**config.mk**
```make
export PLATFORM = ihp-sg13g2
export DESIGN_NAME = score_history_reader
export DESIGN_NICKNAME = d
export VERILOG_FILES = /design/src/rtl/score_history_reader_pkg.sv /design/src/rtl/dwell_tick_counter.sv /design/src/rtl/score_history_reader.sv
export SDC_FILE = /design/constraint.sdc
export NUM_CORES = 1
export LEC_CHECK = 0
export BUFFER_PORTS_ARGS = -buffer_cell sg13g2_buf_2
export CORE_MARGIN = 35
export CORE_UTILIZATION = 30
export DETAILED_ROUTE_END_ITERATION = 7
export PLACE_DENSITY = 0.57
export SETUP_SLACK_MARGIN = 0.3
export SKIP_LAST_GASP = 1
export SYNTH_ARGS = -nofsm -noshare
export SYNTH_HDL_FRONTEND = slang
export SYNTH_SLANG_ARGS = --single-unit
```
**constraint.sdc**
```tcl
create_clock -name Clock -period 1.65 [get_ports Clock]
set_input_delay 0.0825 -clock Clock [delete_from_list [all_inputs] [get_ports Clock]]
set_output_delay 0.0825 -clock Clock [all_outputs]
set_load 0.01 [all_outputs]
```
**src/rtl/score_history_reader_pkg.sv**
```systemverilog
// Shared types and constants for the score history reader.
// Widths default to those of the game's register file.
package score_history_reader_pkg;

  localparam int DATA_W_DEF = 13;
  localparam int ADDR_W_DEF = 3;

  localparam logic [DATA_W_DEF-1:0] SCORE_MAX = '1;

  typedef enum logic [1:0] {
    IDLE = 2'd0,
    SCAN = 2'd1,
    SHOW = 2'd2
  } readerState;

endpackage

```
**src/rtl/dwell_tick_counter.sv**
```systemverilog
// Tick-enabled dwell counter for auto-advance in the score display.
// TermCount strobes on the enabled tick that completes DWELL ticks.
module dwell_tick_counter #(
  parameter int DWELL = 1000
) (
  input  logic Clock,
  input  logic CLRN,
  input  logic Clear,
  input  logic Enable,
  output logic TermCount
);

  localparam int CNT_W = (DWELL > 1) ? $clog2(DWELL) : 1;
  localparam logic [CNT_W-1:0] LAST = CNT_W'(DWELL - 1);

  logic [CNT_W-1:0] count;

  assign TermCount = Enable && (count == LAST);

  always_ff @(posedge Clock or negedge CLRN) begin
    if (!CLRN)
      count <= '0;
    else if (Clear)
      count <= '0;
    else if (Enable)
      count <= TermCount ? '0 : count + CNT_W'(1);
  end

endmodule

```
**src/rtl/score_history_reader.sv**
```systemverilog
// Read-only client of the score register file: scans slots 1..n for
// best/worst/sum, then pages stored scores out to the display path.
//
// state | meaning
// IDLE  | waiting for Start; statistics cleared or empty
// SCAN  | walking ReadQ over slots 1..n, accumulating
// SHOW  | statistics valid, ShowIndex paged by Step or dwell
module score_history_reader
  import score_history_reader_pkg::*;
#(
  parameter int DATA_W    = DATA_W_DEF,
  parameter int ADDR_W    = ADDR_W_DEF,
  parameter int NUM_SLOTS = 7,
  parameter int SUM_W     = 16,
  parameter int DWELL     = 1000
) (
  input  logic              Clock,
  input  logic              CLRN,
  input  logic              Start,
  input  logic              Step,
  input  logic              Tick,
  input  logic              AutoEn,
  input  logic [DATA_W-1:0] RunCount,
  input  logic [DATA_W-1:0] DataQ,
  output logic [ADDR_W-1:0] ReadQ,
  output logic              Busy,
  output logic              Done,
  output logic              Empty,
  output logic [DATA_W-1:0] BestScore,
  output logic [DATA_W-1:0] WorstScore,
  output logic [SUM_W-1:0]  ScoreSum,
  output logic [ADDR_W-1:0] ValidCount,
  output logic [ADDR_W-1:0] ShowIndex,
  output logic [DATA_W-1:0] ShowScore
);

  readerState state, stateNext;

  logic [ADDR_W-1:0] readQNext, countNext, showIdxNext, runN;
  logic [DATA_W-1:0] bestNext, worstNext, showScoreNext;
  logic [SUM_W-1:0]  sumNext;
  logic              busyNext, doneNext, emptyNext;
  logic              dwellClear, dwellEnable, dwellTc, advance;

  assign runN = (RunCount > DATA_W'(NUM_SLOTS)) ? ADDR_W'(NUM_SLOTS)
                                                : RunCount[ADDR_W-1:0];

  assign dwellEnable = (state == SHOW) && AutoEn && Tick;
  assign advance     = Step || dwellTc;

  dwell_tick_counter #(.DWELL(DWELL)) uDwell (
    .Clock     (Clock),
    .CLRN      (CLRN),
    .Clear     (dwellClear),
    .Enable    (dwellEnable),
    .TermCount (dwellTc)
  );

  always_comb begin
    stateNext     = state;
    readQNext     = ReadQ;
    busyNext      = Busy;
    doneNext      = Done;
    emptyNext     = Empty;
    bestNext      = BestScore;
    worstNext     = WorstScore;
    sumNext       = ScoreSum;
    countNext     = ValidCount;
    showIdxNext   = ShowIndex;
    showScoreNext = ShowScore;
    dwellClear    = 1'b0;

    case (state)
      SCAN: begin
        if (DataQ < BestScore)  bestNext  = DataQ;
        if (DataQ > WorstScore) worstNext = DataQ;
        sumNext = ScoreSum + SUM_W'(DataQ);
        if (ReadQ == ValidCount) begin
          busyNext    = 1'b0;
          doneNext    = 1'b1;
          showIdxNext = ADDR_W'(1);
          readQNext   = ADDR_W'(1);
          dwellClear  = 1'b1;
          stateNext   = SHOW;
        end else begin
          readQNext = ReadQ + ADDR_W'(1);
        end
      end
      default: begin
        if (state == SHOW) begin
          showScoreNext = DataQ;
          if (advance) begin
            showIdxNext = (ShowIndex >= ValidCount) ? ADDR_W'(1)
                                                    : ShowIndex + ADDR_W'(1);
            readQNext   = showIdxNext;
            dwellClear  = 1'b1;
          end
        end
        // Start overrides any display advance on the same edge.
        if (Start) begin
          busyNext  = (runN != '0);
          doneNext  = 1'b0;
          emptyNext = (runN == '0);
          bestNext  = SCORE_MAX;
          worstNext = '0;
          sumNext   = '0;
          countNext = runN;
          if (runN != '0) begin
            readQNext = ADDR_W'(1);
            stateNext = SCAN;
          end else begin
            stateNext = IDLE;
          end
        end
      end
    endcase
  end

  always_ff @(posedge Clock or negedge CLRN) begin
    if (!CLRN) begin
      state      <= IDLE;
      ReadQ      <= '0;
      Busy       <= 1'b0;
      Done       <= 1'b0;
      Empty      <= 1'b0;
      BestScore  <= SCORE_MAX;
      WorstScore <= '0;
      ScoreSum   <= '0;
      ValidCount <= '0;
      ShowIndex  <= '0;
      ShowScore  <= '0;
    end else begin
      state      <= stateNext;
      ReadQ      <= readQNext;
      Busy       <= busyNext;
      Done       <= doneNext;
      Empty      <= emptyNext;
      BestScore  <= bestNext;
      WorstScore <= worstNext;
      ScoreSum   <= sumNext;
      ValidCount <= countNext;
      ShowIndex  <= showIdxNext;
      ShowScore  <= showScoreNext;
    end
  end

endmodule

```
==> impl_summary.txt, run 1 <==
----------------------------------------------------
[Run status]
  Status ... finished with violations
  Violations in the final reports ... fanout limit, setup timing

[Detailed routing]
  Routed len/inst ... 28.2 um
  Drt pass-1 iters ... 4
  Vias after detailed routing ... 4491
  Metal2 Routed Length ... 11.4 mm
  Routed Antenna Nets ... 0
  Wire length on Metal4 ... 614 um
  Via density per instance ... 5.75
  Total detailed-routing wirelength ... 22.0 mm
  Sum of Metal3 wire segment lengths after detailed routing ... 10.0 mm
  Number of violations reported at the end of detailed-routing iteration 0 ... 177
  Post-route DRC violation count ... 0

[Clock tree]
  Clk root buf ... buf_8
  Num Clock Sinks ... 77
  Reg clk slew, reported paths ... 30 ps
  Number of buffers on the longest clock path ... 2
  CTS Buf Count ... 17
  Htree depth ... 4
  Worst-Skew Late Latency ... 300 ps
  CTS tree ... built

[Synthesis]
  Synthesis Warnings ... 1
  Simple logic cell fraction of the synthesized area ... 21.7%
  Synth Area per Inst ... 15.2 um2
  Post-synthesis compound-gate area fraction ... 14.6%
  Mapped Nets ... 579
  Synth Flop Type ... dfrbpq_1
  Instance count of the mapped netlist ... 547
  Count of cell types in the netlist ... 28
  Area share of the largest cell type after synthesis ... 45.5%
  Commonest cells in the synthesized netlist ... 77 x dfrbpq_1, 54 x nand2_1, 52 x o21ai_1
  Multiplexer fraction of the synthesized cell area ... 5.25%
  Ranking of synthesized cells by area ... dfrbpq_1 46%, o21ai_1 5.7%, mux2_1 5.3%
  Largest family of logic cells by synthesized area ... simple AND/OR/NAND/NOR gates
  Portion of the post-synthesis area used by sequential elements ... 45.5%
  Flip-flop and latch count after synthesis ... 77
  Most used standard cell by instance count after synthesis ... dfrbpq_1
  Cell type with the largest total area after synthesis ... dfrbpq_1
  Post-synthesis share of cell area spent on xor and xnor gates ... 7.01%
  Post-synthesis instance area ... 8290 um2

[Layout]
  Diode count ... 0
  Syn-to-layout area delta ... 35.9%
  Fill cell total of the finished layout ... 1698
  Layout cell share with drive strength beyond 1 ... 25.2%
  Post-layout nets ... 801
  Post-Layout Inst Area ... 11300 um2

[Timing]
  Worst-case headroom to the max-slew limit ... 88.7%
  Worst-margin pin slew ... 283 ps
  Count of final max-slew check failures ... 0
  Final-report hold violation count ... 0
  Least setup slack across all paths after layout ... -188 ps
  Post-route clock skew ... 10.2 ps
  Final number of setup-violating endpoints ... 8
  Period Utilization, post-route ... 111%
  Number of max-fanout violations in the final report ... 1
  Unrepaired setup endpoints after global routing ... true
  Fmax ... 0.544 GHz
  Min Clock Period, post-route ... 1840 ps

[Worst setup path]
  Type of element capturing the critical path ... register
  Setup crit start ... ScoreSum[1]
  Highest net fanout along the worst path ... 3
  CP required ... 1810 ps
  Critical R2R Launch ... ScoreSum[1]
  Arrival time reported for the critical path endpoint ... 2000 ps
  Type of the setup path with the least slack ... register to register
  Critical path startpoint category ... register

[Power and ir drop]
  Leakage component of the power ... 1.05 uW
  Power density of the placed cells ... 910 nW/um2
  Total Power Consumption ... 10200 uW
  Combinational power share ... 39.5%
  Share of total power in the clock network ... 21.4%
  Pint ... 7120 uW
  Share of power burned in registers ... 39.1%
  Net Sw Power ... 3120 uW
  Worst vdd ir ... 0.0153 V
  Fraction of power spent switching nets ... 30.5%

[Die]
  Die width ... 236 um
  Height of the die ... 236 um
  Cell Rows ... 43
  Number of top-level pins ... 99
  Core outline area ... 27000 um2
  Taps Inserted ... 0
  Initial standard-cell utilization of the core ... 30.7%
  Total Die Area ... 55800 um2

[Placed design]
  Final RePlAce weighted congestion ... 0.551
  Port Buffer Count ... 98
  HPWL after DPL ... 17.0 mm
  Placed Instance Area ... 9640 um2

[Global routing]
  Overall fraction of global-route tracks in use ... 5.27%
  Global-route wire length before repair ... 32.6 mm
  Grt total ovfl ... 0
  Maximum number of pins on one net before global-route repair ... 17
  Initial antenna violation count ... 0
  Vias in the first global route ... 4600

[Run]
  Number of maximum-capacitance violations ... 0

[Min path]
  Hold path startpoint ... DataQ[12]
  Tightest Hold Check Type ... input pin to register

----------------------------------------------------
[layout make-up]
cell class	count	area [um2]	share of cell area, %
clock buffers	28	829	7.36
repair buffers	237	2120	18.8
multi-input cells	399	4310	38.2
flip-flops and latches	77	3780	33.6
inverters	37	205	1.82
clock inverters	3	16.3	0.145
[metal layers]
| metal | vias up | track usage, % | part of all wire (%) |
|---|---|---|---|
| Metal1 | 2361 | - | - |
| Metal2 | 2045 | 12.5 | 52 |
| Metal3 | 85 | 8.87 | 46 |
| Metal4 | 0 | 0 | 2.8 |
| Metal5 | - | 0 | 0 |
[through the flow]
stage          setup TNS, ps  instances  utilization (%)  setup WS (ps)  hold slack (ps)
5_1_grt                -2210        781             41.7           -323             16.3
2_1_floorplan              0        547                -           71.3              156
6_report                -848        781             41.7           -188             35.1
3_5_place_dp            -369        691             35.7          -70.3              258
3_3_place_gp            -204        691             35.7          -52.0              254
4_1_cts                 -196        768             40.9          -48.4             11.2
[state kept, by name, indices dropped and copies added (netlist names), 3 cells and up]
name          flops
ShowIndex         3
WorstScore       13
ValidCount        3
ShowScore        13
ReadQ             3
uDwell.count     10
ScoreSum         16
BestScore        13
[critical path, cell delays in order, from the launching register on]
cell and delay [ps]:
dfrbpq_2 190, a22oi_1 80, o21ai_1 130, buf_1 100
buf_1 70, buf_1 70, buf_2 80, buf_1 70
buf_1 70, buf_1 70, buf_1 80, buf_1 60
buf_1 60, buf_1 60, buf_1 60, buf_1 70
nand2_2 60, xnor2_1 120, o21ai_1 100, nand2_1 70
o21ai_1 50
[path summary, 6_finish.rpt]
check | endpoint | slack [ps] | cells past startpoint
max | ScoreSum[3] | -190 | 20
min | WorstScore[12] | 40 | 3
max reg2reg | ScoreSum[3] | -190 | 20
min reg2reg | ShowScore[2] | 290 | 2
max in group asynchronous | uDwell.count[9] | 1150 | 3
min in group asynchronous | WorstScore[3] | 150 | 2
[cell usage in the layout, fill, tap and decap left out, types with 8 or more instances in the layout]
cell type  count
buf_1        126
nand2_1       51
xor2_1        17
nand3_1       13
a21o_1         8
nor3_1         8
nor2b_1        8
a22oi_1       15
xnor2_1       23
buf_8          8
dfrbpq_1      70
nand4_1        8
a21oi_2       29
mux2_1        24
nor2_1        36
a21oi_1       15
or2_1         10
buf_16        17
and2_1        23
o21ai_1       52
inv_1         38
buf_2        108
nand2b_1      14
nor2_2        13
[cells by family after synthesis]
group           after synthesis
mux                          24
compound gates              124
flops                        77
buf+inv                      71
simple gates                211
xor+xnor                     40
[timing repair]
action                     in CTS  in global routing
gates resized for setup        29                 24
hold buffers                    5                  0
setup endpoints to repair      51                 54
pin swaps                      35                 45
hold endpoints to repair        5                  0
setup buffers                  41                 13
[power groups by stage]
stage          combinational, uW  clock, uW  sequential, uW
2_1_floorplan               2110          0            4020
3_3_place_gp                3390          0            4010
3_5_place_dp                3440          0            4030
4_1_cts                     3870       2240            4010
5_1_grt                     4480       2320            4090
6_report                    4050       2190            4010
Power figures use the tool's default switching activity.
==> inputs of run 2 (changes only) <==
--- a/config.mk
+++ b/config.mk
@@ -6,10 +6,12 @@
 export NUM_CORES = 1
 export LEC_CHECK = 0
 export BUFFER_PORTS_ARGS = -buffer_cell sg13g2_buf_2
+export CELL_PAD_IN_SITES_DETAIL_PLACEMENT = 1
+export CELL_PAD_IN_SITES_GLOBAL_PLACEMENT = 1
 export CORE_MARGIN = 35
 export CORE_UTILIZATION = 30
 export DETAILED_ROUTE_END_ITERATION = 7
-export PLACE_DENSITY = 0.57
+export PLACE_DENSITY = 0.69
 export SETUP_SLACK_MARGIN = 0.3
 export SKIP_LAST_GASP = 1
 export SYNTH_ARGS = -nofsm -noshare
==> run 2 against run 1 <==
  * The flow still finishes with violations (fanout limit, setup timing)
  * Wire length rose by 13%
  * Fmax fell by 4.1%
  * Combinational power rose by 4%
  * Core utilization rose by 0.26 points
  * Clock-buffer cell count rose by 1
  * Worst setup slack got worse by 79 ps
  * Die area did not move
  * Largest power group unchanged
  * Highest routed layer unchanged
==> impl_summary.txt, run 2 (synthesis gave the netlist of run 1 again) <==
----------------------------------------------------
[Worst setup path]
  Most used cell along the critical path ... buf_1
  CP required ... 1810 ps
  Slowest CP cell ... dfrbpq_2
  CP max stage delay ... 190 ps
  Count of cells along the worst register-to-register path ... 20
  Cell Chain, Critical Path ... a22oi_1 -> o21ai_1 -> buf_1 -> buf_1 -> buf_2 -> buf_1 -> buf_1 -> buf_1 -> buf_1 -> buf_1 -> buf_1 -> buf_1 -> buf_1 -> buf_1 -> buf_2 -> nand2_2 -> xnor2_1 -> buf_1 -> nand2_1 -> o21ai_1
  Type of element capturing the critical path ... register
  CP Buf/Inv Count ... 14
  Arrival time reported for the critical path endpoint ... 2080 ps
  Critical path startpoint category ... register
  Type of the setup path with the least slack ... register to register
  Critical R2R Launch ... ScoreSum[1]
  Largest delay contributor family on the critical path ... buffers and inverters
  Highest net fanout along the worst path ... 3
  Capture point of the worst reg-to-reg path ... ScoreSum[3]
  Crit. path cell count ... 20
  Slack of the worst reg-to-reg path ... -270 ps

[Die]
  Initial standard-cell utilization of the core ... 30.7%
  Cell Rows ... 43
  Total Die Area ... 55800 um2
  Die width ... 236 um
  Height of the die ... 236 um
  Number of top-level pins ... 99
  Core outline area ... 27000 um2
  Taps Inserted ... 0

[Layout]
  Post-Layout Inst Area ... 11300 um2
  Area of the multi-input gates ... 4300 um2
  Post-layout nets ... 806
  Layout cell share with drive strength beyond 1 ... 25.9%
  Most frequent standard cell in the layout excluding fill and tap cells ... buf_1
  Largest Register ... ScoreSum
  Fill cell total of the finished layout ... 1965
  Syn-to-layout area delta ... 36.7%
  Register Area ... 3790 um2
  Most frequent cells in the layout ... 125 x buf_1, 115 x buf_2, 67 x dfrbpq_1
  Largest register FFs ... 16
  Post-layout utilization of the core ... 42.0%
  Diode count ... 0

[Run status]
  Status ... finished with violations
  Violations in the final reports ... fanout limit, setup timing

[Timing]
  Fmax ... 0.521 GHz
  Post-route clock skew ... 11.8 ps
  Worst-margin pin slew ... 368 ps
  Worst-case headroom to the max-slew limit ... 85.3%
  Period Utilization, post-route ... 116%
  Least setup slack across all paths after layout ... -268 ps
  Number of max-fanout violations in the final report ... 1
  Final-report hold violation count ... 0
  Min Clock Period, post-route ... 1920 ps
  Unrepaired setup endpoints after global routing ... true
  Final number of setup-violating endpoints ... 8
  Count of final max-slew check failures ... 0

[Clock tree]
  Number of buffers on the longest clock path ... 2
  Htree depth ... 4
  Num Clock Sinks ... 77
  CTS tree ... built
  Worst-Skew Late Latency ... 310 ps
  Clk root buf ... buf_8
  Reg clk slew, reported paths ... 30 ps
  CTS Buf Count ... 17

[Detailed routing]
  Post-route DRC violation count ... 0
  Number of violations reported at the end of detailed-routing iteration 0 ... 203
  Via density per instance ... 5.88
  Wire length on Metal4 ... 603 um
  Sum of Metal3 wire segment lengths after detailed routing ... 10.7 mm
  Vias after detailed routing ... 4628
  Metal2 Routed Length ... 13.5 mm
  Routed Antenna Nets ... 0
  Total detailed-routing wirelength ... 24.8 mm
  Drt pass-1 iters ... 4
  Routed len/inst ... 31.5 um

[Global routing]
  Initial antenna violation count ... 0
  Maximum number of pins on one net before global-route repair ... 17
  Vias in the first global route ... 4907
  Overall fraction of global-route tracks in use ... 5.88%
  Global-route wire length before repair ... 36.6 mm
  Grt total ovfl ... 0

[Power and ir drop]
  Total Power Consumption ... 10400 uW
  Worst vdd ir ... 0.0174 V
  Power density of the placed cells ... 921 nW/um2
  Leakage component of the power ... 0.974 uW

[Placed design]
  Port Buffer Count ... 98
  Placed Instance Area ... 9600 um2
  Final RePlAce weighted congestion ... 0.549
  HPWL after DPL ... 18.9 mm

[Min path]
  Tightest Hold Check Type ... input pin to asynchronous set/reset pin

[Run]
  Number of maximum-capacitance violations ... 0

----------------------------------------------------
[run 2: changes by cell type in the layout (fill, tap and decap cells not counted), moves of 3 or more]
| cell | before | now |
|---|---|---|
| buf_2 | 108 | 115 |
| dfrbpq_1 | 70 | 67 |
| dfrbpq_2 | 7 | 10 |
| nor2_1 | 36 | 39 |
| nor2_2 | 13 | 10 |
[run 2: per-layer routing]
metal   vias up  global-route usage [%]  share of wire (%)
Metal4        0                       0                2.4
Metal3      116                    9.27                 43
Metal1     2377                       -                  -
Metal2     2135                    14.8                 54
Metal5        -                       0                  0
[run 2: worst register-to-register path, stage delays in order (launching register included)]
cell	delay, ps
dfrbpq_2	190
a22oi_1	100
o21ai_1	150
buf_1	100
buf_1	70
buf_2	70
buf_1	60
buf_1	70
buf_1	60
buf_1	60
buf_1	70
buf_1	70
buf_1	60
buf_1	70
buf_1	70
buf_2	70
nand2_2	60
xnor2_1	110
buf_1	100
nand2_1	60
o21ai_1	110
[run 2: timing repair]
item	in CTS	in global routing
hold buffers	5	2
resized for setup	32	28
setup endpoints to repair	58	55
endpoints found under the hold margin	5	2
setup buffers	46	13
pin swaps	39	33
[run 2: worst max path at each step]
stage           startpoint           end  slack [ps]
2_1_floorplan  ScoreSum[0]  ScoreSum[13]          70
3_5_place_dp      DataQ[1]  BestScore[4]        -180
4_1_cts        ScoreSum[1]  ScoreSum[15]        -110
5_1_grt        ScoreSum[0]   ScoreSum[3]        -440
3_3_place_gp      DataQ[1]  BestScore[0]         -70
6_report       ScoreSum[1]   ScoreSum[3]        -270
[run 2: report_power, final]
group          internal, uW  total, uW  switching (uW)
combinational          2060       4200            2130
clock                  1540       2210             669
sequential             3570       4030             462
[run 2: metrics by stage]
stage | instances | TNS, ps | setup WS (ps) | hold slack, ps
4_1_cts | 772 | -480 | -113 | 1.82
6_report | 787 | -1230 | -268 | 39.2
3_5_place_dp | 689 | -2560 | -182 | 268
2_1_floorplan | 547 | 0 | 71.3 | 156
3_3_place_gp | 689 | -734 | -65.4 | 252
5_1_grt | 787 | -4330 | -438 | 27.5
[run 2: area by class of cell]
type                            count  share of cell area [%]
Clock buffer                       29                    7.38
Clock inverter                      3                   0.144
Inverter                           37                    1.83
Multi-Input combinational cell    399                    37.9
Sequential cell                    77                    33.4
Timing Repair Buffer              242                    19.3
==> inputs of run 3 (changes only) <==
--- a/config.mk
+++ b/config.mk
@@ -5,13 +5,15 @@
 export SDC_FILE = /design/constraint.sdc
 export NUM_CORES = 1
 export LEC_CHECK = 0
-export BUFFER_PORTS_ARGS = -buffer_cell sg13g2_buf_2
+export BUFFER_PORTS_ARGS = -buffer_cell sg13g2_buf_1
 export CELL_PAD_IN_SITES_DETAIL_PLACEMENT = 1
 export CELL_PAD_IN_SITES_GLOBAL_PLACEMENT = 1
 export CORE_MARGIN = 35
 export CORE_UTILIZATION = 30
 export DETAILED_ROUTE_END_ITERATION = 7
+export GPL_ROUTABILITY_DRIVEN = 0
 export PLACE_DENSITY = 0.69
+export REMOVE_ABC_BUFFERS = 1
 export SETUP_SLACK_MARGIN = 0.3
 export SKIP_LAST_GASP = 1
 export SYNTH_ARGS = -nofsm -noshare
==> run 3 against run 2 <==
  * Die area did not move
  * Final area fell by 1.7%
  * First-iteration DRC count rose by 22%
  * Flip-flop and latch count unchanged
  * Final cell count increased by 0.89%
  * Worst setup slack gained 76 ps
  * Clock power is 5% lower
  * Fmax grew 4.2%
  * The run still ends with fanout limit, setup timing unresolved
  * Largest cell class unchanged
  * Core utilization is 0.72 points lower
==> impl_summary.txt, run 3 (synthesis gave the netlist of run 1 again) <==
----------------------------------------------------
[Layout]
  Final cell count without fillers ... 794
  Post-layout nets ... 825
  Largest Register ... ScoreSum
  Largest register FFs ... 16
  Register Area ... 3780 um2
  Fill cell total of the finished layout ... 1951
  Diode count ... 0
  Layout cell share with drive strength beyond 1 ... 12.3%
  Syn-to-layout area delta ... 34.4%
  Most frequent cells in the layout ... 226 x buf_1, 72 x dfrbpq_1, 52 x o21ai_1
  Most frequent standard cell in the layout excluding fill and tap cells ... buf_1
  Post-layout utilization of the core ... 41.3%
  Area of the multi-input gates ... 4250 um2

[Die]
  Taps Inserted ... 0
  Initial standard-cell utilization of the core ... 30.7%
  Core outline area ... 27000 um2
  Die width ... 236 um
  Height of the die ... 236 um
  Number of top-level pins ... 99
  Cell Rows ... 43
  Total Die Area ... 55800 um2

[Detailed routing]
  Total detailed-routing wirelength ... 24.5 mm
  Post-route DRC violation count ... 0
  Via density per instance ... 5.90
  Vias after detailed routing ... 4681
  Routed Antenna Nets ... 0
  Drt pass-1 iters ... 4
  Number of violations reported at the end of detailed-routing iteration 0 ... 248
  Routed len/inst ... 30.9 um

[Placed design]
  Port Buffer Count ... 98
  Placed cells ... 722
  HPWL after DPL ... 19.0 mm
  Pre-CTS setup slack ... -138 ps

[Clock tree]
  Number of buffers on the longest clock path ... 2
  CTS Buf Count ... 17
  Num Clock Sinks ... 77
  CTS tree ... built
  Reg clk slew, reported paths ... 30 ps
  Worst-Skew Late Latency ... 290 ps
  Htree depth ... 4
  Clk root buf ... buf_8

[Power and ir drop]
  Worst vdd ir ... 0.0144 V
  Net Sw Power ... 3180 uW
  Fraction of power spent switching nets ... 31.6%
  Power density of the placed cells ... 905 nW/um2
  Combinational power share ... 39.6%
  Share of power burned in registers ... 39.6%
  Leakage component of the power ... 0.977 uW
  Share of total power in the clock network ... 20.8%
  Pint ... 6890 uW

[Global routing]
  Maximum number of pins on one net before global-route repair ... 17
  Grt total ovfl ... 0
  Vias in the first global route ... 4903
  Overall fraction of global-route tracks in use ... 5.74%
  Initial antenna violation count ... 0
  Global-route wire length before repair ... 35.7 mm

[Timing]
  Count of final max-slew check failures ... 0
  Fmax ... 0.543 GHz
  Period Utilization, post-route ... 112%
  Final-report hold violation count ... 0
  Worst-margin pin slew ... 285 ps
  Post-Route Setup TNS ... -1460 ps
  Worst-case headroom to the max-slew limit ... 88.6%
  Min Clock Period, post-route ... 1840 ps
  Unrepaired setup endpoints after global routing ... true
  Number of max-fanout violations in the final report ... 1
  Post-route clock skew ... 5.08 ps
  Final number of setup-violating endpoints ... 20
  Least setup slack across all paths after layout ... -191 ps

[Worst setup path]
  CP required ... 1830 ps
  Count of cells along the worst register-to-register path ... 14
  Critical R2R Launch ... ScoreSum[1]
  Type of element capturing the critical path ... register
  Highest net fanout along the worst path ... 5
  Setup crit start ... ScoreSum[1]
  Type of the setup path with the least slack ... register to register
  Critical path startpoint category ... register
  Arrival time reported for the critical path endpoint ... 2020 ps

[Run status]
  Violations in the final reports ... fanout limit, setup timing
  Status ... finished with violations

[Run]
  Number of maximum-capacitance violations ... 0

[Min path]
  Cell count of the worst hold path ... 3
  Hold path startpoint ... RunCount[0]
  Tightest Hold Check Type ... input pin to register

----------------------------------------------------
[run 3: cell types whose count changed in the layout (fill, tap and decap cells not counted), moves of 3 or more]
cell           change
dlygate4sd3_1      -4
a21oi_1            +7
buf_2             -93
dfrbpq_2           -5
dfrbpq_1           +5
buf_1            +101
buf_4              +3
a21oi_2            -7
[run 3: final timing paths]
check,end,slack (ps)
worst min-delay path,ValidCount[0],70
worst max-delay path,ScoreSum[15],-190
worst min register to register,ShowScore[2],290
min in group asynchronous,WorstScore[0],220
worst max register to register,ScoreSum[15],-190
max in group asynchronous,ShowScore[10],1050
[run 3: metrics by stage]
step	hold WS [ps]	cell area [um2]	power, uW
after floorplan	151	8000	5810
after global placement	275	9560	7170
after detailed placement	280	9560	7330
after CTS	0.573	10700	9650
after global routing	65.9	11100	10700
final	74.8	11100	10100
[run 3: timing repair]
action,in CTS,in global routing
setup buffers,30,19
pin swaps,21,39
gates resized for setup,21,56
hold endpoints to repair,1,2
hold buffers,1,2
endpoints found under the setup margin,52,55
[run 3: worst max-delay path: stages (launching register included)]
cell,delay [ps]
dfrbpq_2,190
a22oi_1,120
o21ai_1,90
a21o_1,140
a22oi_1,180
nand3b_1,150
nand4_1,170
buf_1,110
buf_1,60
and3_1,80
a221oi_1,140
buf_2,130
buf_1,80
o21ai_1,70
nand3_1,40
[run 3: final cells by class]
type	count	area share, %
multi-input cells	399	38.1
flip-flops and latches	77	33.9
repair buffers	261	19.2
clock buffers	17	6.73
inverters	37	1.84
clock inverters	3	0.147
[run 3: power by group through the flow]
stage	combinational (uW)	sequential [uW]	clock (uW)
2_1_floorplan	1790	4020	0
3_3_place_gp	3210	3960	0
3_5_place_dp	3340	3990	0
4_1_cts	3540	3970	2130
5_1_grt	4400	4070	2200
6_report	3990	3990	2100
[run 3: layer usage]
layer   GRT usage, %  wire length, um
Metal2          15.6            14300
Metal4             0              365
Metal5             0                0
Metal3          8.17             9820
